This design was run with modified .lib files in place of the original ASAP7 PDK's. Gate delays, capacitances and power were changed (see the excerpt below), so these are not the results of the original ASAP7. The PDK's .lef, .gds and wire RC files are unchanged.

$ cat config.mk
export PLATFORM = asap7
export DESIGN_NAME = mem_stage_flat
export DESIGN_NICKNAME = d
export VERILOG_FILES = /design/src/rtl/pipeline_defs.sv /design/src/rtl/mem_stage_if.sv /design/src/rtl/mem_wb_reg.sv /design/src/rtl/mem_stage.sv /design/src/flat_wrapper.sv
export SDC_FILE = /design/constraint.sdc
export NUM_CORES = 1
export LEC_CHECK = 0
export BUFFER_PORTS_ARGS = -buffer_cell BUFx4_ASAP7_75t_R
export CAP_MARGIN = 30
export CORE_ASPECT_RATIO = 0.5
export CORE_UTILIZATION = 46
export CORNER = TC
export DETAILED_ROUTE_END_ITERATION = 16
export PLACE_DENSITY_LB_ADDON = 0.25
export SLEW_MARGIN = 10
export SYNTH_ARGS = -nofsm -noshare
export SYNTH_HDL_FRONTEND = slang
export SYNTH_SLANG_ARGS = --single-unit
export TC_NLDM_LIB_FILES = /design/modified/asap7sc7p5t_AO_RVT_TT_nldm_211120.lib /design/modified/asap7sc7p5t_INVBUF_RVT_TT_nldm_220122.lib /design/modified/asap7sc7p5t_OA_RVT_TT_nldm_211120.lib /design/modified/asap7sc7p5t_SIMPLE_RVT_TT_nldm_211120.lib /design/modified/asap7sc7p5t_SEQ_RVT_TT_nldm_220123.lib
$ cat constraint.sdc
# times in ps, capacitances in fF
create_clock -name clk -period 560 [get_ports clk]
set_input_delay 28 -clock clk [delete_from_list [all_inputs] [get_ports clk]]
set_output_delay 28 -clock clk [all_outputs]
set_load 1 [all_outputs]
$ cat src/rtl/pipeline_defs.sv
// Shared pipeline definitions: control-bit positions, FSM encoding, datapath widths.
package pipeline_defs;

  localparam int unsigned WORD_W = 32;
  localparam int unsigned REG_W  = 5;
  localparam int unsigned CTRL_W = 2;

  // Bit positions inside WB = {RegWrite, MemtoReg} and M = {MemRead, MemWrite}
  localparam bit [0:0] REGWRITE = 1'b1;
  localparam bit [0:0] MEMTOREG = 1'b0;
  localparam bit [0:0] MEMREAD  = 1'b1;
  localparam bit [0:0] MEMWRITE = 1'b0;

  typedef enum logic [0:0] {
    ST_IDLE    = 1'b0,
    ST_WAIT_RD = 1'b1
  } mem_state_t;

endpackage

$ cat src/rtl/mem_stage_if.sv
// Data-memory request/response bus between the MEM stage and the memory.
interface mem_stage_if;
  import pipeline_defs::*;

  logic              dm_req;
  logic              dm_we;
  logic [WORD_W-1:0] dm_addr;
  logic [WORD_W-1:0] dm_wdata;
  logic              dm_ready;
  logic              dm_rvalid;
  logic [WORD_W-1:0] dm_rdata;

  modport master (
    output dm_req, dm_we, dm_addr, dm_wdata,
    input  dm_ready, dm_rvalid, dm_rdata
  );

  modport slave (
    input  dm_req, dm_we, dm_addr, dm_wdata,
    output dm_ready, dm_rvalid, dm_rdata
  );
endinterface

$ cat src/rtl/mem_wb_reg.sv
// MEM/WB pipeline register: loads a new entry, inserts a bubble, or holds.
module mem_wb_reg
  import pipeline_defs::*;
(
  input  logic              clk,
  input  logic              rst,
  input  logic              load,
  input  logic              bubble,
  input  logic [CTRL_W-1:0] wb_in,
  input  logic [WORD_W-1:0] rdata_in,
  input  logic [WORD_W-1:0] alu_in,
  input  logic [REG_W-1:0]  reg_in,
  output logic [CTRL_W-1:0] wb_q,
  output logic [WORD_W-1:0] rdata_q,
  output logic [WORD_W-1:0] alu_q,
  output logic [REG_W-1:0]  reg_q
);

  // Bubble wins over load so a stalled instruction never writes back twice.
  always_ff @(posedge clk) begin
    if (rst || bubble) begin
      wb_q    <= '0;
      rdata_q <= '0;
      alu_q   <= '0;
      reg_q   <= '0;
    end else if (load) begin
      wb_q    <= wb_in;
      rdata_q <= rdata_in;
      alu_q   <= alu_in;
      reg_q   <= reg_in;
    end
  end

endmodule

$ cat src/rtl/mem_stage.sv
// MEM pipeline stage: issues data-memory requests, stalls until completion,
// flags illegal/misaligned accesses and feeds the MEM/WB register.
module mem_stage
  import pipeline_defs::*;
#(
  parameter bit ALIGN_CHECK = 1'b1
) (
  input  logic              clk,
  input  logic              rst,
  input  logic [CTRL_W-1:0] WB,
  input  logic [CTRL_W-1:0] M,
  input  logic [WORD_W-1:0] ALU_out,
  input  logic [WORD_W-1:0] Wdata,
  input  logic [REG_W-1:0]  writeReg,
  mem_stage_if.master       dm,
  output logic              stall,
  output logic              mem_err,
  output logic [CTRL_W-1:0] WB_ctrl,
  output logic [WORD_W-1:0] WB_rdata,
  output logic [WORD_W-1:0] WB_ALU_out,
  output logic [REG_W-1:0]  WB_writeReg
);

  mem_state_t        state;
  logic              is_mem;
  logic              misaligned;
  logic              illegal;
  logic              legal_mem;
  logic              store_done;
  logic              load_done;
  logic              done;
  logic              wb_load;
  logic [CTRL_W-1:0] wb_in;
  logic [WORD_W-1:0] rdata_in;

  // Access classification; M=11 is never a valid encoding.
  assign is_mem     = (M != 2'b00);
  assign misaligned = ALIGN_CHECK && (ALU_out[1:0] != 2'b00);
  assign illegal    = (M == 2'b11) || (is_mem && misaligned);
  assign legal_mem  = is_mem && !illegal;

  // Request is offered only while idle; held until the memory accepts it.
  assign dm.dm_req   = !rst && (state == ST_IDLE) && legal_mem;
  assign dm.dm_we    = M[MEMWRITE];
  assign dm.dm_addr  = ALU_out;
  assign dm.dm_wdata = Wdata;

  // Stores complete on acceptance; loads complete on returned data.
  assign store_done = (state == ST_IDLE) && legal_mem && M[MEMWRITE] && dm.dm_ready;
  assign load_done  = (state == ST_WAIT_RD) && dm.dm_rvalid;
  assign done       = store_done || load_done;

  assign stall = !rst && legal_mem && !done;

  // Non-memory ops and completed accesses advance; everything else is a bubble.
  assign wb_load  = !is_mem || (legal_mem && done);
  assign wb_in    = {WB[REGWRITE], WB[MEMTOREG]};
  assign rdata_in = load_done ? dm.dm_rdata : '0;

  // Load-wait FSM and registered error pulse.
  always_ff @(posedge clk) begin
    if (rst) begin
      state   <= ST_IDLE;
      mem_err <= 1'b0;
    end else begin
      mem_err <= illegal;
      case (state)
        ST_IDLE:
          if (dm.dm_req && dm.dm_ready && !dm.dm_we) state <= ST_WAIT_RD;
        ST_WAIT_RD:
          if (dm.dm_rvalid) state <= ST_IDLE;
        default:
          state <= ST_IDLE;
      endcase
    end
  end

  mem_wb_reg u_mem_wb_reg (
    .clk      (clk),
    .rst      (rst),
    .load     (wb_load),
    .bubble   (!wb_load),
    .wb_in    (wb_in),
    .rdata_in (rdata_in),
    .alu_in   (ALU_out),
    .reg_in   (writeReg),
    .wb_q     (WB_ctrl),
    .rdata_q  (WB_rdata),
    .alu_q    (WB_ALU_out),
    .reg_q    (WB_writeReg)
  );

endmodule

$ cat src/flat_wrapper.sv
// flat-port wrapper written by rule: the top's interface ports become plain ports
module mem_stage_flat import pipeline_defs::*;
#(
  parameter bit ALIGN_CHECK = 1'b1
)
  (clk, rst, WB, M, ALU_out, Wdata, writeReg, stall, mem_err, WB_ctrl, WB_rdata, WB_ALU_out, WB_writeReg, dm_dm_req, dm_dm_we, dm_dm_addr, dm_dm_wdata, dm_dm_ready, dm_dm_rvalid, dm_dm_rdata);
  mem_stage_if dm_i ();
  input  logic clk;
  input  logic rst;
  input  logic [CTRL_W-1:0] WB;
  input  logic [CTRL_W-1:0] M;
  input  logic [WORD_W-1:0] ALU_out;
  input  logic [WORD_W-1:0] Wdata;
  input  logic [REG_W-1:0] writeReg;
  output logic stall;
  output logic mem_err;
  output logic [CTRL_W-1:0] WB_ctrl;
  output logic [WORD_W-1:0] WB_rdata;
  output logic [WORD_W-1:0] WB_ALU_out;
  output logic [REG_W-1:0] WB_writeReg;
  output wire logic [$bits(dm_i.dm_req)-1:0] dm_dm_req;
  output wire logic [$bits(dm_i.dm_we)-1:0] dm_dm_we;
  output wire logic [$bits(dm_i.dm_addr)-1:0] dm_dm_addr;
  output wire logic [$bits(dm_i.dm_wdata)-1:0] dm_dm_wdata;
  input wire logic [$bits(dm_i.dm_ready)-1:0] dm_dm_ready;
  input wire logic [$bits(dm_i.dm_rvalid)-1:0] dm_dm_rvalid;
  input wire logic [$bits(dm_i.dm_rdata)-1:0] dm_dm_rdata;
  assign dm_dm_req = dm_i.dm_req;
  assign dm_dm_we = dm_i.dm_we;
  assign dm_dm_addr = dm_i.dm_addr;
  assign dm_dm_wdata = dm_i.dm_wdata;
  assign dm_i.dm_ready = dm_dm_ready;
  assign dm_i.dm_rvalid = dm_dm_rvalid;
  assign dm_i.dm_rdata = dm_dm_rdata;
  mem_stage #(.ALIGN_CHECK(ALIGN_CHECK)) u_core (.clk(clk), .rst(rst), .WB(WB), .M(M), .ALU_out(ALU_out), .Wdata(Wdata), .writeReg(writeReg), .dm(dm_i), .stall(stall), .mem_err(mem_err), .WB_ctrl(WB_ctrl), .WB_rdata(WB_rdata), .WB_ALU_out(WB_ALU_out), .WB_writeReg(WB_writeReg));
endmodule
$ cat asap7_excerpts/config.mk
# Some lines of asap7/config.mk
# A value set with ?= is a default, which the design's own settings replace.
export DONT_USE_CELLS          = *x1p*_ASAP7* *xp*_ASAP7*
export DONT_USE_CELLS          += SDF* ICG*
export IO_PLACER_H             ?= M4
export IO_PLACER_V             ?= M5
export PLACE_DENSITY ?= 0.60
export MIN_ROUTING_LAYER       ?= M2
export MIN_CLK_ROUTING_LAYER   ?= M4
export MAX_ROUTING_LAYER       ?= M7
$ cat asap7_excerpts/tech.lef
# Some lines of asap7/lef/asap7_tech_1x_201209.lef
LAYER M1
  TYPE ROUTING ;
  DIRECTION VERTICAL ;
  PITCH 0.036 ;
  WIDTH 0.018 ;
END M1
LAYER M2
  TYPE ROUTING ;
  DIRECTION HORIZONTAL ;
  WIDTH 0.018 ;
  PITCH 0.045 0.036 ;
END M2
LAYER M3
  TYPE ROUTING ;
  DIRECTION VERTICAL ;
  PITCH 0.036 ;
  WIDTH 0.018 ;
END M3
LAYER M4
  TYPE ROUTING ;
  DIRECTION HORIZONTAL ;
  PITCH 0.048 ;
  WIDTH 0.024 ;
END M4
LAYER M5
  TYPE ROUTING ;
  DIRECTION VERTICAL ;
  PITCH 0.048 ;
  WIDTH 0.024 ;
END M5
LAYER M6
  TYPE ROUTING ;
  DIRECTION HORIZONTAL ;
  PITCH 0.064 ;
  WIDTH 0.032 ;
END M6
LAYER M7
  TYPE ROUTING ;
  DIRECTION VERTICAL ;
  PITCH 0.064 ;
  WIDTH 0.032 ;
  TYPE ROUTING ;
  DIRECTION VERTICAL ;
END M7
# Some lines of asap7/lef/asap7sc7p5t_28_R_1x_220121a.lef
SITE asap7sc7p5t
  CLASS CORE ;
  SIZE 0.054 BY 0.270 ;
END asap7sc7p5t
$ cat asap7_excerpts/setRC.tcl
# Some lines of asap7/setRC.tcl
# Resistance in kohm and capacitance in fF, per um of wire. Final timing uses extracted values instead.
set_layer_rc -layer M2 -resistance 4.62311E-02 -capacitance 1.84542E-01
set_layer_rc -layer M3 -resistance 3.63251E-02 -capacitance 1.53955E-01
set_layer_rc -layer M4 -resistance 2.03083E-02 -capacitance 1.89434E-01
set_layer_rc -layer M5 -resistance 1.93005E-02 -capacitance 1.71593E-01
set_layer_rc -layer M6 -resistance 1.18619E-02 -capacitance 1.76146E-01
set_layer_rc -layer M7 -resistance 1.25311E-02 -capacitance 1.47030E-01
set_wire_rc -signal -resistance 3.23151E-02 -capacitance 1.73323E-01
set_wire_rc -clock -resistance 5.13971E-02 -capacitance 1.44549E-01
$ cat asap7_excerpts/modified/cells.lib
/* modified .lib (not the original values) */
/* Excerpt of the modified library that the flow read. Cells: for some kinds of gate, the type with
   the most total area after synthesis of run 1. It also covers part of the worst setup path after
   layout of run 1. Some of that path's arcs have their delay table, with only the index points near
   the path's slews and loads. Where several tables fit an arc's edges, the slowest sets its delay;
   tables that set no delay on this path are left out. Further tables are examples, with their first
   few index points only. Units and nominal conditions, the same in each file, are given once.
   Everything else is left out. */
/* /design/modified/asap7sc7p5t_AO_RVT_TT_nldm_211120.lib (modified) */
library (asap7sc7p5t_AO_RVT_TT_nldm_211120) {
  delay_model : table_lookup;
  capacitive_load_unit (1,ff);
  leakage_power_unit : "1pW";
  time_unit : "1ps";
  voltage_unit : "1V";
  nom_voltage : 0.7;
  lu_table_template (delay_template_7x7_x1) {
    variable_1 : input_net_transition;
    variable_2 : total_output_net_capacitance;
  }
  cell (AOI211x1_ASAP7_75t_R) {
    area : 0.17496;
    leakage_power () {
      value : 81.7807;
    }
    pin (Y) {
      direction : output;
      function : "(!A1 * !B * !C) + (!A2 * !B * !C)";
      max_capacitance : 46.08;
      timing () {
        related_pin : "C";
        timing_sense : negative_unate;
        timing_type : combinational;
        when : "(!A1 * A2 * !B)";
        cell_fall (delay_template_7x7_x1) {
          index_1 ("160, 320");
          index_2 ("0.72, 1.44, 2.88");
          values ( \
            "31.3417, 39.8842, 53.5426", \
            "42.0945, 53.5867, 71.8464" \
          );
        }
      }
    }
    pin (A1) {
      direction : input;
      capacitance : 1.12525;
    }
    pin (A2) {
      direction : input;
      capacitance : 1.23993;
    }
    pin (B) {
      direction : input;
      capacitance : 1.20652;
    }
    pin (C) {
      direction : input;
      capacitance : 1.32094;
    }
  }
}
/* /design/modified/asap7sc7p5t_INVBUF_RVT_TT_nldm_220122.lib (modified) */
library (asap7sc7p5t_INVBUF_RVT_TT_nldm_211120) {
  lu_table_template (delay_template_7x7_x1) {
    variable_1 : input_net_transition;
    variable_2 : total_output_net_capacitance;
  }
  power_lut_template (power_template_7x7_x1) {
    variable_1 : input_transition_time;
    variable_2 : total_output_net_capacitance;
  }
  cell (BUFx2_ASAP7_75t_R) {
    area : 0.0729;
    leakage_power () {
      value : 150.069;
    }
    pin (Y) {
      direction : output;
      function : "A";
      max_capacitance : 92.16;
      internal_power () {
        related_pin : "A";
        rise_power (power_template_7x7_x1) {
          index_1 ("5, 10");
          index_2 ("1.44, 2.88, 5.76");
          values ( \
            "0.206814, 0.216704, 0.225635", \
            "0.202476, 0.211545, 0.221659" \
          );
        }
      }
    }
    pin (A) {
      direction : input;
      capacitance : 0.625106;
    }
  }
  cell (BUFx4_ASAP7_75t_R) {
    area : 0.10206;
    pin (Y) {
      direction : output;
      function : "A";
      max_capacitance : 184.32;
      timing () {
        related_pin : "A";
        timing_sense : positive_unate;
        timing_type : combinational;
        cell_fall (delay_template_7x7_x1) {
          index_1 ("10, 20, 40");
          index_2 ("2.88, 5.76, 11.52");
          values ( \
            "25.6626, 28.9978, 34.462", \
            "28.9547, 32.3014, 37.7682", \
            "35.7987, 39.1412, 44.5985" \
          );
        }
      }
    }
    pin (A) {
      direction : input;
      capacitance : 0.630339;
    }
  }
  cell (INVx1_ASAP7_75t_R) {
    area : 0.04374;
    leakage_power () {
      value : 29.6721;
    }
    pin (Y) {
      direction : output;
      function : "!A";
      max_capacitance : 46.08;
      timing () {
        related_pin : "A";
        timing_sense : negative_unate;
        timing_type : combinational;
        cell_rise (delay_template_7x7_x1) {
          index_1 ("5, 10");
          index_2 ("0.72, 1.44");
          values ( \
            "9.04837, 12.892", \
            "11.3962, 15.2168" \
          );
        }
      }
    }
    pin (A) {
      direction : input;
      capacitance : 0.905095;
    }
  }
}
/* /design/modified/asap7sc7p5t_OA_RVT_TT_nldm_211120.lib (modified) */
library (asap7sc7p5t_OA_RVT_TT_nldm_211120) {
  lu_table_template (delay_template_7x7_x1) {
    variable_1 : input_net_transition;
    variable_2 : total_output_net_capacitance;
  }
  power_lut_template (power_template_7x7_x1) {
    variable_1 : input_transition_time;
    variable_2 : total_output_net_capacitance;
  }
  cell (OA211x2_ASAP7_75t_R) {
    area : 0.11664;
    leakage_power () {
      value : 99.821;
    }
    pin (Y) {
      direction : output;
      function : "(A1 * B * C) + (A2 * B * C)";
      max_capacitance : 92.16;
      timing () {
        related_pin : "A1";
        timing_sense : positive_unate;
        timing_type : combinational;
        cell_rise (delay_template_7x7_x1) {
          index_1 ("5, 10");
          index_2 ("1.44, 2.88, 5.76");
          values ( \
            "27.8726, 32.3084, 39.7144", \
            "29.3655, 33.8069, 41.2041" \
          );
        }
      }
      internal_power () {
        related_pin : "C";
        when : "(!A1 * A2 * B)";
        rise_power (power_template_7x7_x1) {
          index_1 ("5, 10");
          index_2 ("1.44, 2.88");
          values ( \
            "0.171504, 0.177137", \
            "0.169708, 0.175468" \
          );
        }
      }
    }
    pin (A1) {
      direction : input;
      capacitance : 0.605234;
    }
    pin (A2) {
      direction : input;
      capacitance : 0.640966;
    }
    pin (B) {
      direction : input;
      capacitance : 0.488327;
    }
    pin (C) {
      direction : input;
      capacitance : 0.501523;
    }
  }
}
/* /design/modified/asap7sc7p5t_SIMPLE_RVT_TT_nldm_211120.lib (modified) */
library (asap7sc7p5t_SIMPLE_RVT_TT_nldm_211120) {
  lu_table_template (delay_template_7x7_x1) {
    variable_1 : input_net_transition;
    variable_2 : total_output_net_capacitance;
  }
  cell (AND2x4_ASAP7_75t_R) {
    area : 0.1458;
    leakage_power () {
      value : 212.697;
    }
    pin (Y) {
      direction : output;
      function : "(A * B)";
      max_capacitance : 184.32;
    }
    pin (A) {
      direction : input;
      capacitance : 1.03305;
    }
    pin (B) {
      direction : input;
      capacitance : 0.996281;
    }
  }
  cell (AND5x2_ASAP7_75t_R) {
    area : 0.2916;
    pin (Y) {
      direction : output;
      function : "(A * B * C * D * E)";
      max_capacitance : 368.64;
      timing () {
        related_pin : "A";
        timing_sense : positive_unate;
        timing_type : combinational;
        cell_rise (delay_template_7x7_x1) {
          index_1 ("40, 80");
          index_2 ("23.04, 46.08");
          values ( \
            "97.8087, 149.687", \
            "106.542, 158.508" \
          );
        }
      }
    }
    pin (A) {
      direction : input;
      capacitance : 1.00739;
    }
    pin (B) {
      direction : input;
      capacitance : 0.958461;
    }
    pin (C) {
      direction : input;
      capacitance : 0.987596;
    }
    pin (D) {
      direction : input;
      capacitance : 0.957094;
    }
    pin (E) {
      direction : input;
      capacitance : 0.944283;
    }
  }
  cell (NAND2x1_ASAP7_75t_R) {
    area : 0.08748;
    leakage_power () {
      value : 98.5343;
    }
    pin (Y) {
      direction : output;
      function : "(!A) + (!B)";
      max_capacitance : 46.08;
      timing () {
        related_pin : "A";
        timing_sense : negative_unate;
        timing_type : combinational;
        cell_rise (delay_template_7x7_x1) {
          index_1 ("5, 10, 20");
          index_2 ("0.72, 1.44, 2.88");
          values ( \
            "13.594, 17.4771, 25.0509", \
            "15.8412, 19.8517, 27.4002", \
            "20.6334, 24.5684, 32.2104" \
          );
        }
      }
    }
    pin (A) {
      direction : input;
      capacitance : 1.32685;
    }
    pin (B) {
      direction : input;
      capacitance : 1.32704;
    }
  }
  cell (NOR2x1_ASAP7_75t_R) {
    area : 0.08748;
    leakage_power () {
      value : 82.8834;
    }
    pin (Y) {
      direction : output;
      function : "(!A * !B)";
      max_capacitance : 46.08;
      timing () {
        related_pin : "A";
        timing_sense : negative_unate;
        timing_type : combinational;
        cell_rise (delay_template_7x7_x1) {
          index_1 ("5, 10, 20");
          index_2 ("0.72, 1.44");
          values ( \
            "13.9592, 18.179", \
            "16.2207, 20.4739", \
            "19.8113, 24.544" \
          );
        }
      }
    }
    pin (A) {
      direction : input;
      capacitance : 1.44196;
    }
    pin (B) {
      direction : input;
      capacitance : 1.46474;
    }
  }
  cell (OR2x2_ASAP7_75t_R) {
    area : 0.08748;
    leakage_power () {
      value : 79.5986;
    }
    pin (Y) {
      direction : output;
      function : "(A) + (B)";
      max_capacitance : 92.16;
      timing () {
        related_pin : "A";
        timing_sense : positive_unate;
        timing_type : combinational;
        cell_rise (delay_template_7x7_x1) {
          index_1 ("5, 10");
          index_2 ("1.44, 2.88");
          values ( \
            "20.9329, 24.7499", \
            "22.9289, 26.7639" \
          );
        }
      }
    }
    pin (A) {
      direction : input;
      capacitance : 0.577657;
    }
    pin (B) {
      direction : input;
      capacitance : 0.593671;
    }
  }
  cell (XNOR2x2_ASAP7_75t_R) {
    area : 0.16038;
    leakage_power () {
      value : 137.191;
    }
    pin (Y) {
      direction : output;
      function : "(A * B) + (!A * !B)";
      max_capacitance : 92.16;
      timing () {
        related_pin : "A";
        timing_sense : positive_unate;
        timing_type : combinational;
        when : "B";
        cell_rise (delay_template_7x7_x1) {
          index_1 ("5, 10");
          index_2 ("1.44, 2.88");
          values ( \
            "31.7286, 37.0833", \
            "33.4015, 38.7555" \
          );
        }
      }
    }
    pin (A) {
      direction : input;
      capacitance : 1.38117;
    }
    pin (B) {
      direction : input;
      capacitance : 1.33529;
    }
  }
}
/* /design/modified/asap7sc7p5t_SEQ_RVT_TT_nldm_220123.lib (modified) */
library (asap7sc7p5t_SEQ_RVT_TT_nldm_220123) {
  lu_table_template (delay_template_7x7) {
    variable_1 : input_net_transition;
    variable_2 : total_output_net_capacitance;
  }
  power_lut_template (passive_power_template_7x1) {
    variable_1 : input_transition_time;
  }
  cell (DFFHQNx1_ASAP7_75t_R) {
    area : 0.2916;
    leakage_power () {
      value : 202.169;
    }
    pin (QN) {
      direction : output;
      function : "IQN";
      max_capacitance : 46.08;
      timing () {
        related_pin : "CLK";
        timing_sense : non_unate;
        timing_type : rising_edge;
        cell_rise (delay_template_7x7) {
          index_1 ("20, 40");
          index_2 ("2.88, 5.76");
          values ( \
            "102.205, 123.23", \
            "110.751, 131.769" \
          );
        }
      }
    }
    pin (CLK) {
      direction : input;
      capacitance : 0.569683;
      internal_power () {
        when : "(!D * !QN)";
        fall_power (passive_power_template_7x1) {
          index_1 ("5, 10");
          values ( \
            "0.591052, 0.587517" \
          );
        }
      }
    }
    pin (D) {
      direction : input;
      capacitance : 0.670586;
    }
    ff (IQN,IQNN) {
      clocked_on : "CLK";
      next_state : "!D";
    }
  }
}
The following results are with the modified .lib, not the original.
The excerpt's cells in the synthesized netlist of run 1
instances and area
  library cell      number  area of all instances (um^2)
  DFFHQNx1          73      21.287
  BUFx2             66      4.811
  OA211x2           37      4.316
  INVx1             74      3.237
  AND2x4            20      2.916
  AND5x2            2       0.583
  NOR2x1            3       0.262
  AOI211x1          1       0.175
  OR2x2             2       0.175
  XNOR2x2           1       0.160
  NAND2x1           1       0.087
  other types (11)  39      4.447
  all cells         319     42.457

Worst setup path after layout of run 1, arc by arc
Loads are pin plus wire capacitance. Wire resistance can move a delay away from a plain table lookup.

launch
  kind = register to output
  clock arrival at the launching flip-flop = 58.2 ps

arc by arc
  library cell  timing arc  transitions  input wire delay (ps)  input transition (ps)  fanout  load (fF)  arc delay (ps)  arrival at the output (ps)
  DFFHQNx1      CLK->QN     rise->rise   0.0                    22.9                   3       3.44       107.4           165.7
  AND5x2        A->Y        rise->rise   0.2                    67.0                   38      29.04      113.6           279.4
  AOI211x1      C->Y        rise->fall   3.5                    163.3                  1       0.85       33.1            316.0
  BUFx4         A->Y        fall->fall   0.1                    39.6                   1       1.19       33.7            349.8

at the end point
  arrival time = 349.9 ps
  data required time = 532.0 ps
  slack = 182.1 ps

The following results are with the modified .lib, not the original.
==> impl_metrics.csv, run 1 <==
group,metric,value,unit
outcome,status,"finished, final reports clean",
cts,cts-root-buf,"BUFx4",
synth,ys_seq_elements,73,
synth,yosysWarnings,1,
floorplan,initial_utilization,48.3,%
grt,grt_pass1_wl,1420,um
final_layout,fillers,404,
setup_path,cpPeakStageDelay,114,ps
drt,wirelength,945,um
floorplan,rows,24,
synth,synth_top_flop_cell,"DFFHQNx1",
cts,cts_num_sinks,73,
grt,first_global_vias,3197,
timing,hold_viol,0,
setup_path,cp-start-kind,"flop",
setup_path,cp_max_fo,38,
synth,synth_area_leaders,"DFFHQNx1 (50%), BUFx2 (11%), OA211x2 (10%), INVx1 (7.6%), AND2x4 (6.9%)",
final_layout,drive_gt1_share,70.3,%
floorplan,die_y,8.79,um
grt,grt_max_degree,39,
cts,cts_buffer_depth,2,
synth,synth_most_common_cell,"INVx1",
setup_path,cp.required,532,ps
setup_path,critPathKind,"flop to output port",
final_layout,final_nets,643,
timing,rsz0062_at_grt,"no",
setup_path,r2r-start,"u_core.state",
final_layout,area_growth,52.6,%
synth,synth_fp_nets,428,
grt,gr-total-overflow,0,
timing,fin_skew,2.71,ps
cts,hold_buffers,67,
timing,fmax,2650,MHz
timing,tightest_slew,253,ps
timing,setup_violations,0,
drt,num_vias,3218,
job,maxCapViolCount,0,
setup_path,cp.depth,3,
setup_path,end_kind,"output port",
setup_path,crit_buf_inv,1,
drt,drt_iter0_markers,62,
placement,place_area,55.5,um2
setup_path,slowest_stage,"AND5x2",
setup_path,crit_family,"simple AND/OR/NAND/NOR gates",
synth,syn_avg_cell_area,0.133,um2
final_layout,final_cells,587,
drt,ant_nets,0,
floorplan,pin_count,248,
power,worst_ir_drop_vdd,0.00213,V
worst_hold_path,min_path_type,"primary input to flop",
drt,first_pass_iters,4,
timing,finalCritPeriodShare,67.5,%
synth,yosysSeqAreaShare,50.1,%
cts,cts_made_buffers,9,
drt,post_drt_wl_per_cell,1.61,um
timing,slew_headroom,20.8,%
synth,async_reset_ff_share,0,%
cts,insertion_delay,58,ps
synth,ys_top_cells_by_count,"INVx1 (74), DFFHQNx1 (73), BUFx2 (66)",
cts,htreeDepth,3,
final_layout,postLayoutCellArea,64.8,um2
synth,netlist_instances,319,
power,power,343,uW
power,power-per-cell-area,5290,nW/um2
power,p_leak,0.0685,uW
placement,port_buffers,183,
placement,gp_congestion,0.546,
final_layout,postLayoutCoreUtil,73.8,%
cts,path_clk_slew,23,ps
drt,route.detailed.drc,0,
floorplan,core,87.8,um2
cts,cts_resized,0,
final_layout,antennaDiodeCount,0,
setup_path,ff2ff_path_depth,3,
timing,slew_viol_final,0,
synth,yosysUniqueCellTypes,22,
timing,fin_crit,378,ps
timing,setup_tns,0,ps
synth,yosysTopAreaCell,"DFFHQNx1",
floorplan,die-width,15.6,um
grt,grt_use_total,8.29,%
worst_hold_path,min_delay_path_depth,3,
synth,yosysTopAreaCellShare,50.1,%
drt,via_per_inst,5.48,
placement,placedCellCount,469,
setup_path,crit_chain,"AND5x2 > AOI211x1 > BUFx4",
synth,netlist_area,42.5,um2
setup_path,startpoint,"u_core.state",
cts,cts_tree,"built",
setup_path,crit_arrival,350,ps
placement,place_hpwl,706,um
worst_hold_path,worstHoldStart,"ALU_out[1]",
floorplan,dieArea,137,um2
cts,cts_setup_buffers,0,
==> cells in the final DEF, fill, tap and decap left out, drive strengths merged <==
master	n
OR5	1
NAND2	1
INV	81
AO21	1
AOI211	1
AND2	32
BUF	296
OR3	1
OA211	37
AOI21	1
OAI22	1
DFFHQN	73
OR2	2
XNOR2	1
AND5	3
AND3	3
NOR2	4
==> logic make-up after synthesis <==
family,share of synthesized area (%)
compound gates,11.4
xor+xnor,0.378
buf+inv,24.4
flops,50.1
simple gates,13.7
==> power by group <==
part           internal, uW  switching [uW]
Clock                  62.2            66.7
Combinational          37.0            16.3
Sequential              160           0.629
==> through the flow <==
| stage | hold slack [ps] | setup WS (ps) |
|---|---|---|
| 2_1_floorplan | 18.2 | 289 |
| 3_3_place_gp | 45.9 | 221 |
| 3_5_place_dp | 46.4 | 215 |
| 4_1_cts | 0.0189 | 181 |
| 5_1_grt | 0.00157 | 165 |
| 6_report | 2.66 | 182 |
==> registers in the layout, indices dropped and copies added, names as in the netlist <==
signal and cells:
u_core.u_mem_wb_reg.alu_q 32, u_core.u_mem_wb_reg.rdata_q 32, u_core.u_mem_wb_reg.reg_q 5, u_core.u_mem_wb_reg.wb_q 2
u_core.mem_err 1, u_core.state 1
==> layout make-up <==
type	count	area (um2)	area share [%]
clock buffers	11	1.43	2.21
clock inverters	5	0.394	0.608
inverters	76	3.35	5.18
multi-input cells	89	10.8	16.7
flip-flops and latches	73	21.3	32.9
well taps	48	1.40	2.16
repair buffers	285	26.1	40.3
==> path summary, 6_finish.rpt <==
| kind | end | slack [ps] |
|---|---|---|
| max | stall | 182 |
| min | u_core.u_mem_wb_reg.alu_q[1] | 3 |
| max reg2reg | u_core.u_mem_wb_reg.rdata_q[16] | 219 |
| min reg2reg | u_core.state | 134 |
==> metal layers <==
layer	up-vias	GRT usage, %	wire length, um
M7	-	0	0
M6	0	0	0
M5	2	6.37	129
M4	189	4.71	101
M3	242	17.0	460
M2	1456	12.9	254
M1	1329	-	-
==> tightest hold or removal path, cell delays in order <==
cell,delay [ps]
BUFx2,14
BUFx4,25
AND3x1,19
(Power assumes the default switching activity.)
==> run 2: changes to the inputs <==
Settings changed: ABC_AREA set to 1, CORE_UTILIZATION 46 to 41.
Clock period 560 ps to 308 ps, I/O delays scaled along.
The following results are with the modified .lib, not the original.
==> impl_metrics.csv, run 2 <==
group,metric,value,unit
synth,yosysTopAreaCellShare,42.0,%
final_layout,final_common_cell,"BUFx4",
cts,cts_num_sinks,73,
grt,gr-total-overflow,0,
cts,cts_buffer_depth,2,
final_layout,reg.largest.list,"u_core.u_mem_wb_reg.alu_q: 32 flops, u_core.u_mem_wb_reg.rdata_q: 32 flops, u_core.u_mem_wb_reg.reg_q: 5 flops",
synth,ys_top_cells_by_count,"INVx1 (114), BUFx2 (82), DFFHQNx1 (73)",
setup_path,slowest_stage,"DFFHQNx1",
floorplan,initial_utilization,42.8,%
synth,synth_comb_area_leader,"compound AO/OA/AOI/OAI gates",
synth,synth_fp_nets,509,
setup_path,crit_chain,"INVx2 > AND2x4 > BUFx3 > OAI21x1 > BUFx6f > AOI211x1",
setup_path,end_kind,"flop",
synth,synth_area_leaders,"DFFHQNx1 (42%), AOI211x1 (24%), BUFx2 (12%), INVx1 (9.8%), NAND2x1 (6.0%)",
timing,fin_crit,298,ps
grt,grt_max_degree,73,
floorplan,dieArea,175,um2
grt,first_global_vias,4122,
cts,cts_tree,"built",
setup_path,cp-start-kind,"flop",
synth,yosysSeqAreaShare,42.0,%
timing,hold_viol,0,
timing,rsz0062_at_grt,"no",
final_layout,fillers,608,
final_layout,postLayoutCoreUtil,64.8,%
setup_path,startpoint,"u_core.state",
setup_path,cp.depth,6,
timing,finalCritPeriodShare,96.9,%
placement,port_buffers,183,
floorplan,rows,28,
placement,gp_congestion,0.524,
final_layout,postLayoutCellArea,76.7,um2
final_layout,final-seq-area,21.3,um2
floorplan,core,118,um2
setup_path,crit_family,"flip-flops",
drt,via_per_inst,5.59,
synth,synth_most_common_cell,"INVx1",
timing,slew_viol_final,0,
setup_path,ff2ff_path_depth,6,
synth,synth_compound_area_share,25.4,%
timing,setup_tns,0,ps
final_layout,mostFrequentLayoutCells,"BUFx4 (192), BUFx2 (144), INVx1 (114), DFFHQNx1 (73), AOI211x1 (71)",
timing,fin_skew,3.65,ps
cts,htreeDepth,3,
setup_path,r2r-start,"u_core.state",
synth,synthXorXnorAreaFrac,0,%
floorplan,pin_count,248,
floorplan,die-width,17.7,um
drt,post_drt_wl_per_cell,1.63,um
synth,netlist_instances,400,
timing,slew_headroom,38.4,%
final_layout,area_growth,51.2,%
grt,grt_use_total,8.17,%
power,worst_ir_drop_vdd,0.00281,V
synth,async_reset_ff_share,0,%
synth,ys_seq_elements,73,
synth,synth-simple-area-share,8.25,%
cts,insertion_delay,58,ps
outcome,status,"finished, final reports clean",
placement,place_hpwl,751,um
final_layout,antennaDiodeCount,0,
synth,synth_fa_ha_area_share,0,%
power,p_leak,0.0717,uW
timing,setup_violations,0,
synth,yosysUniqueCellTypes,18,
floorplan,die_y,9.87,um
synth,yosysTopAreaCell,"DFFHQNx1",
setup_path,crit_buf_inv,3,
synth,netlist_area,50.7,um2
final_layout,drive_gt1_share,54.0,%
worst_hold_path,worstHoldStart,"dm_dm_rvalid",
setup_path,cp.required,352,ps
drt,drt_iter0_markers,50,
setup_path,critPathKind,"flop to flop",
final_layout,final_nets,764,
drt,ant_nets,0,
drt,first_pass_iters,2,
final_layout,multi_input_area,17.1,um2
drt,route.detailed.drc,0,
power,power-per-cell-area,8150,nW/um2
cts,cts-root-buf,"BUFx4",
synth,syn_avg_cell_area,0.127,um2
drt,num_vias,3987,
grt,grt_pass1_wl,1830,um
cts,cts_made_buffers,9,
timing,timing.hold.ws,3.94,ps
setup_path,crit_arrival,342,ps
timing,fmax,3350,MHz
worst_hold_path,min_path_type,"primary input to flop",
worst_hold_path,min_delay_path_depth,4,
job,maxCapViolCount,0,
placement,place_area,64.6,um2
timing,tightest_slew,197,ps
synth,synth_top_flop_cell,"DFFHQNx1",
synth,yosysWarnings,1,
setup_path,cp_max_fo,36,
drt,wirelength,1160,um
cts,path_clk_slew,22,ps
setup_path,cpPeakStageDelay,100,ps
[run 2: metal layers]
| metal | wire length, um | track usage [%] |
|---|---|---|
| M2 | 366 | 14.1 |
| M3 | 574 | 16.9 |
| M4 | 111 | 4.56 |
| M5 | 109 | 4.45 |
| M6 | 0 | 0.0359 |
| M7 | 0 | 0 |
[run 2: worst reg2reg max path: cells and delay by family (launching register included)]
| family | cells | stage delay (ps) |
|---|---|---|
| AO/OA/AOI/OAI | 2 | 73 |
| flip-flops | 1 | 100 |
| buffers and inverters | 3 | 83 |
| AND/OR/NAND/NOR | 1 | 28 |
[run 2: repair_timing]
item,in CTS,in global routing
hold buffers,116,27
gates resized for setup,4,1
endpoints found under the setup margin,1,4
endpoints found under the hold margin,72,14
setup buffers,3,0
pin swaps,1,1
cloned,1,0
[run 2: where the power goes]
part	switching, uW	internal [uW]
clock	103	87.8
sequential	2.04	294
combinational	55.1	83.5
[run 2: cell families after synthesis]
group | Yosys count
buf+inv | 206
flops | 73
simple gates | 46
compound gates | 75
[run 2: worst paths after layout]
| path | slack, ps | end |
|---|---|---|
| hold reg to reg | 133 | u_core.state |
| setup / recovery | 10 | u_core.u_mem_wb_reg.rdata_q[7] |
| hold / removal | 4 | u_core.state |
| setup reg to reg | 10 | u_core.u_mem_wb_reg.rdata_q[7] |
[run 2: cell type report]
cell class              count  share of cell area, %
flip-flops and latches     73                   27.7
clock buffers              13                   1.75
well taps                  56                   2.13
multi-input cells         121                   22.3
repair buffers            335                   39.5
inverters                 115                   6.58
[run 2: per-stage QoR]
step	cells	setup slack [ps]	total power (uW)
after detailed placement	554	28.2	410
final	713	9.54	625
after floorplan	400	15.6	366
after global placement	554	30.5	410
after CTS	687	4.15	621
after global routing	713	0.996	643
==> run 3: changes to the inputs <==
Settings changed: CORE_UTILIZATION 41 to 43, SYNTH_HIERARCHICAL set to 1, SYNTH_MINIMUM_KEEP_SIZE set to 0.
The following results are with the modified .lib, not the original.
==> impl_metrics.csv, run 3 <==
group,metric,value,unit
outcome,status,"finished with violations",
outcome,violations,"negative setup slack",
synth,yosysUniqueCellTypes,20,
setup_path,cp-start-kind,"flop",
placement,place_area,73.8,um2
cts,path_clk_slew,25,ps
cts,insertion_delay,59,ps
final_layout,postLayoutCellArea,87.4,um2
cts,cts-root-buf,"BUFx4",
power,combPwrFrac,23.7,%
setup_path,crit_chain,"BUFx3 > INVx3 > BUFx3 > NAND2x2 > AO21x2 > NAND2x2 > BUFx6f > BUFx12f > OR2x2 > AOI21x1",
synth,yosysWarnings,34,
setup_path,crit_arrival,374,ps
synth,synth_area_leaders,"DFFHQNx1 (36%), AOI21x1 (14%), OR2x2 (11%), NAND2x1 (11%), BUFx2 (9.5%)",
placement,place_hpwl,900,um
grt,grt_pass1_wl,2150,um
synth,synth_most_common_cell,"BUFx2",
cts,cts_buffer_depth,2,
timing,slew_headroom,76.6,%
power,seqPwrFrac,41.8,%
grt,grt_max_degree,34,
synth,synth-simple-area-share,28.5,%
drt,num_vias,4673,
timing,setup_ws,-23.6,ps
synth,synth_fa_ha_area_share,0,%
setup_path,critPathKind,"flop to flop",
drt,wirelength,1320,um
floorplan,die_y,10.3,um
synth,synth_compound_area_share,14.4,%
power,p_sw,187,uW
timing,rsz0062_at_grt,"yes",
power,power-per-cell-area,8020,nW/um2
grt,gr-total-overflow,0,
synth,yosysTopAreaCell,"DFFHQNx1",
setup_path,r2r_setup_slack,-24,ps
setup_path,cp.required,350,ps
timing,slew_viol_final,0,
synth,synth_top_flop_cell,"DFFHQNx1",
grt,grt_use_total,8.55,%
drt,wl_m3,621,um
job,maxCapViolCount,0,
drt,drt_iter0_markers,72,
power,p_leak,0.0927,uW
floorplan,die-width,18.6,um
final_layout,drive_gt1_share,57.3,%
final_layout,antennaDiodeCount,0,
timing,tightest_slew,74.8,ps
synth,syn_avg_cell_area,0.117,um2
drt,ant_nets,0,
drt,post_drt_wl_per_cell,1.61,um
setup_path,crit_buf_inv,5,
floorplan,core,134,um2
synth,yosysSeqAreaShare,36.0,%
placement,gp_congestion,0.534,
synth,synth_comb_area_leader,"simple AND/OR/NAND/NOR gates",
placement,place_ws,-35.5,ps
synth,async_reset_ff_share,0,%
setup_path,end_kind,"flop",
floorplan,initial_utilization,44.2,%
synth,yosysTopAreaCellShare,36.0,%
grt,first_global_vias,4767,
drt,wl_m4,105,um
synth,synthXorXnorAreaFrac,0,%
floorplan,dieArea,191,um2
synth,ys_top_cells_by_count,"BUFx2 (77), INVx1 (75), OR2x2 (74)",
setup_path,cpPeakStageDelay,85,ps
synth,netlist_area,59.2,um2
drt,first_pass_iters,3,
final_layout,reg.largest.list,"u_core/u_mem_wb_reg/alu_q: 32 flops, u_core/u_mem_wb_reg/rdata_q: 32 flops, u_core/u_mem_wb_reg/reg_q: 5 flops",
floorplan,rows,30,
final_layout,final_nets,863,
setup_path,crit_family,"buffers and inverters",
power,p_int,514,uW
timing,finalCritPeriodShare,108,%
drt,wl_m2,496,um
setup_path,cp_max_fo,20,
power,power,701,uW
cts,htreeDepth,3,
power,switching_share,26.6,%
final_layout,area_growth,47.7,%
synth,netlist_instances,508,
setup_path,slowest_stage,"DFFHQNx1",
timing,fin_crit,332,ps
final_layout,mostFrequentLayoutCells,"BUFx4 (192), BUFx2 (113), INVx1 (75), OR2x2 (73), DFFHQNx1 (73)",
drt,route.detailed.drc,0,
final_layout,final_common_cell,"BUFx4",
power,pwr-share-clk,34.5,%
timing,fmax,3020,MHz
synth,ys_seq_elements,73,
cts,cts_tree,"built",
drt,via_per_inst,5.71,
timing,hold_viol,0,
timing,fin_skew,3.38,ps
power,worst_ir_drop_vdd,0.00376,V
placement,port_buffers,183,
floorplan,pin_count,248,
timing,setup_violations,71,
worst_hold_path,min_path_type,"primary input to flop",
cts,cts_num_sinks,73,
cts,cts_made_buffers,9,
synth,synth_fp_nets,617,
## run 3: changes by cell type after synthesis, moves of 2 or more
cell,delta
OR2x2,+74
AOI211x1,-71
AOI21x1,+70
INVx1,-39
NAND2x1,+38
AND3x1,+34
BUFx12f,+8
BUFx4f,+6
BUFx2,-5
BUFx6f,-4
NOR2x1,-2
## run 3: power by group through the flow
stage	Clock, uW	Combinational (uW)	Sequential (uW)
finish	242	166	293
global route	254	172	293
global placement	0	120	305
detailed placement	0	120	305
floorplan	0	85.1	305
CTS	246	164	293
## run 3: logic make-up (layout without fill, tap and decap cells)
group	count (synthesis)	in the layout
simple gates	190	191
buf+inv	172	422
compound gates	73	73
flops	73	73
## run 3: what timing repair did
action | 4_1_cts | 5_1_grt
cloned | 7 | 1
hold buffers | 112 | 0
pin swaps | 3 | 2
hold endpoints to repair | 71 | 0
endpoints found under the setup margin | 71 | 71
resized for setup | 28 | 6
setup buffers | 2 | 1
## run 3: path summary, 6_finish.rpt
kind / to / startpoint / cells past startpoint
worst max-delay path: u_core/u_mem_wb_reg/rdata_q[15] / u_core/state / 10
worst min-delay path: u_core/u_mem_wb_reg/rdata_q[30] / dm_dm_rdata[30] / 4
worst max register to register: u_core/u_mem_wb_reg/rdata_q[15] / u_core/state / 10
worst min register to register: u_core/u_mem_wb_reg/rdata_q[19] / u_core/u_mem_wb_reg/rdata_q[19] / 2
## run 3: through the flow
step / std cells / TNS (ps) / hold WS [ps] / utilization (%)
2_1_floorplan: 508 / -3733 / 5.57 / -
6_report: 819 / -1302 / 4.37 / 65.3
5_1_grt: 819 / -2072 / 3.66 / 65.3
3_5_place_dp: 680 / -2322 / 30.8 / 55.1
3_3_place_gp: 680 / -2160 / 30.8 / 55.1
4_1_cts: 817 / -1197 / 2.31 / 65.0
## run 3: tightest hold or removal path: stages
cell and delay [ps]:
BUFx4 20, AND3x1 23, NAND2x2 19, AOI21x1 12
## run 3: layer usage
metal,track usage (%),share of wire [%],up-vias
M2,17.2,38,2290
M3,17.1,47,250
M5,3.95,7.2,0
M6,0,0,0
M7,0,0,-
M1,-,-,1959
M4,3.59,8.0,174
## run 3: area by class of cell
cell class                 count  area, um2
clock buffer                  13       1.66
clock inverter                 3      0.219
fill                         690       46.4
inverter                      77       3.41
multi-input combinational    264       26.1
sequential                    73       21.3
tap                           60       1.75
timing repair buffer         329       33.0
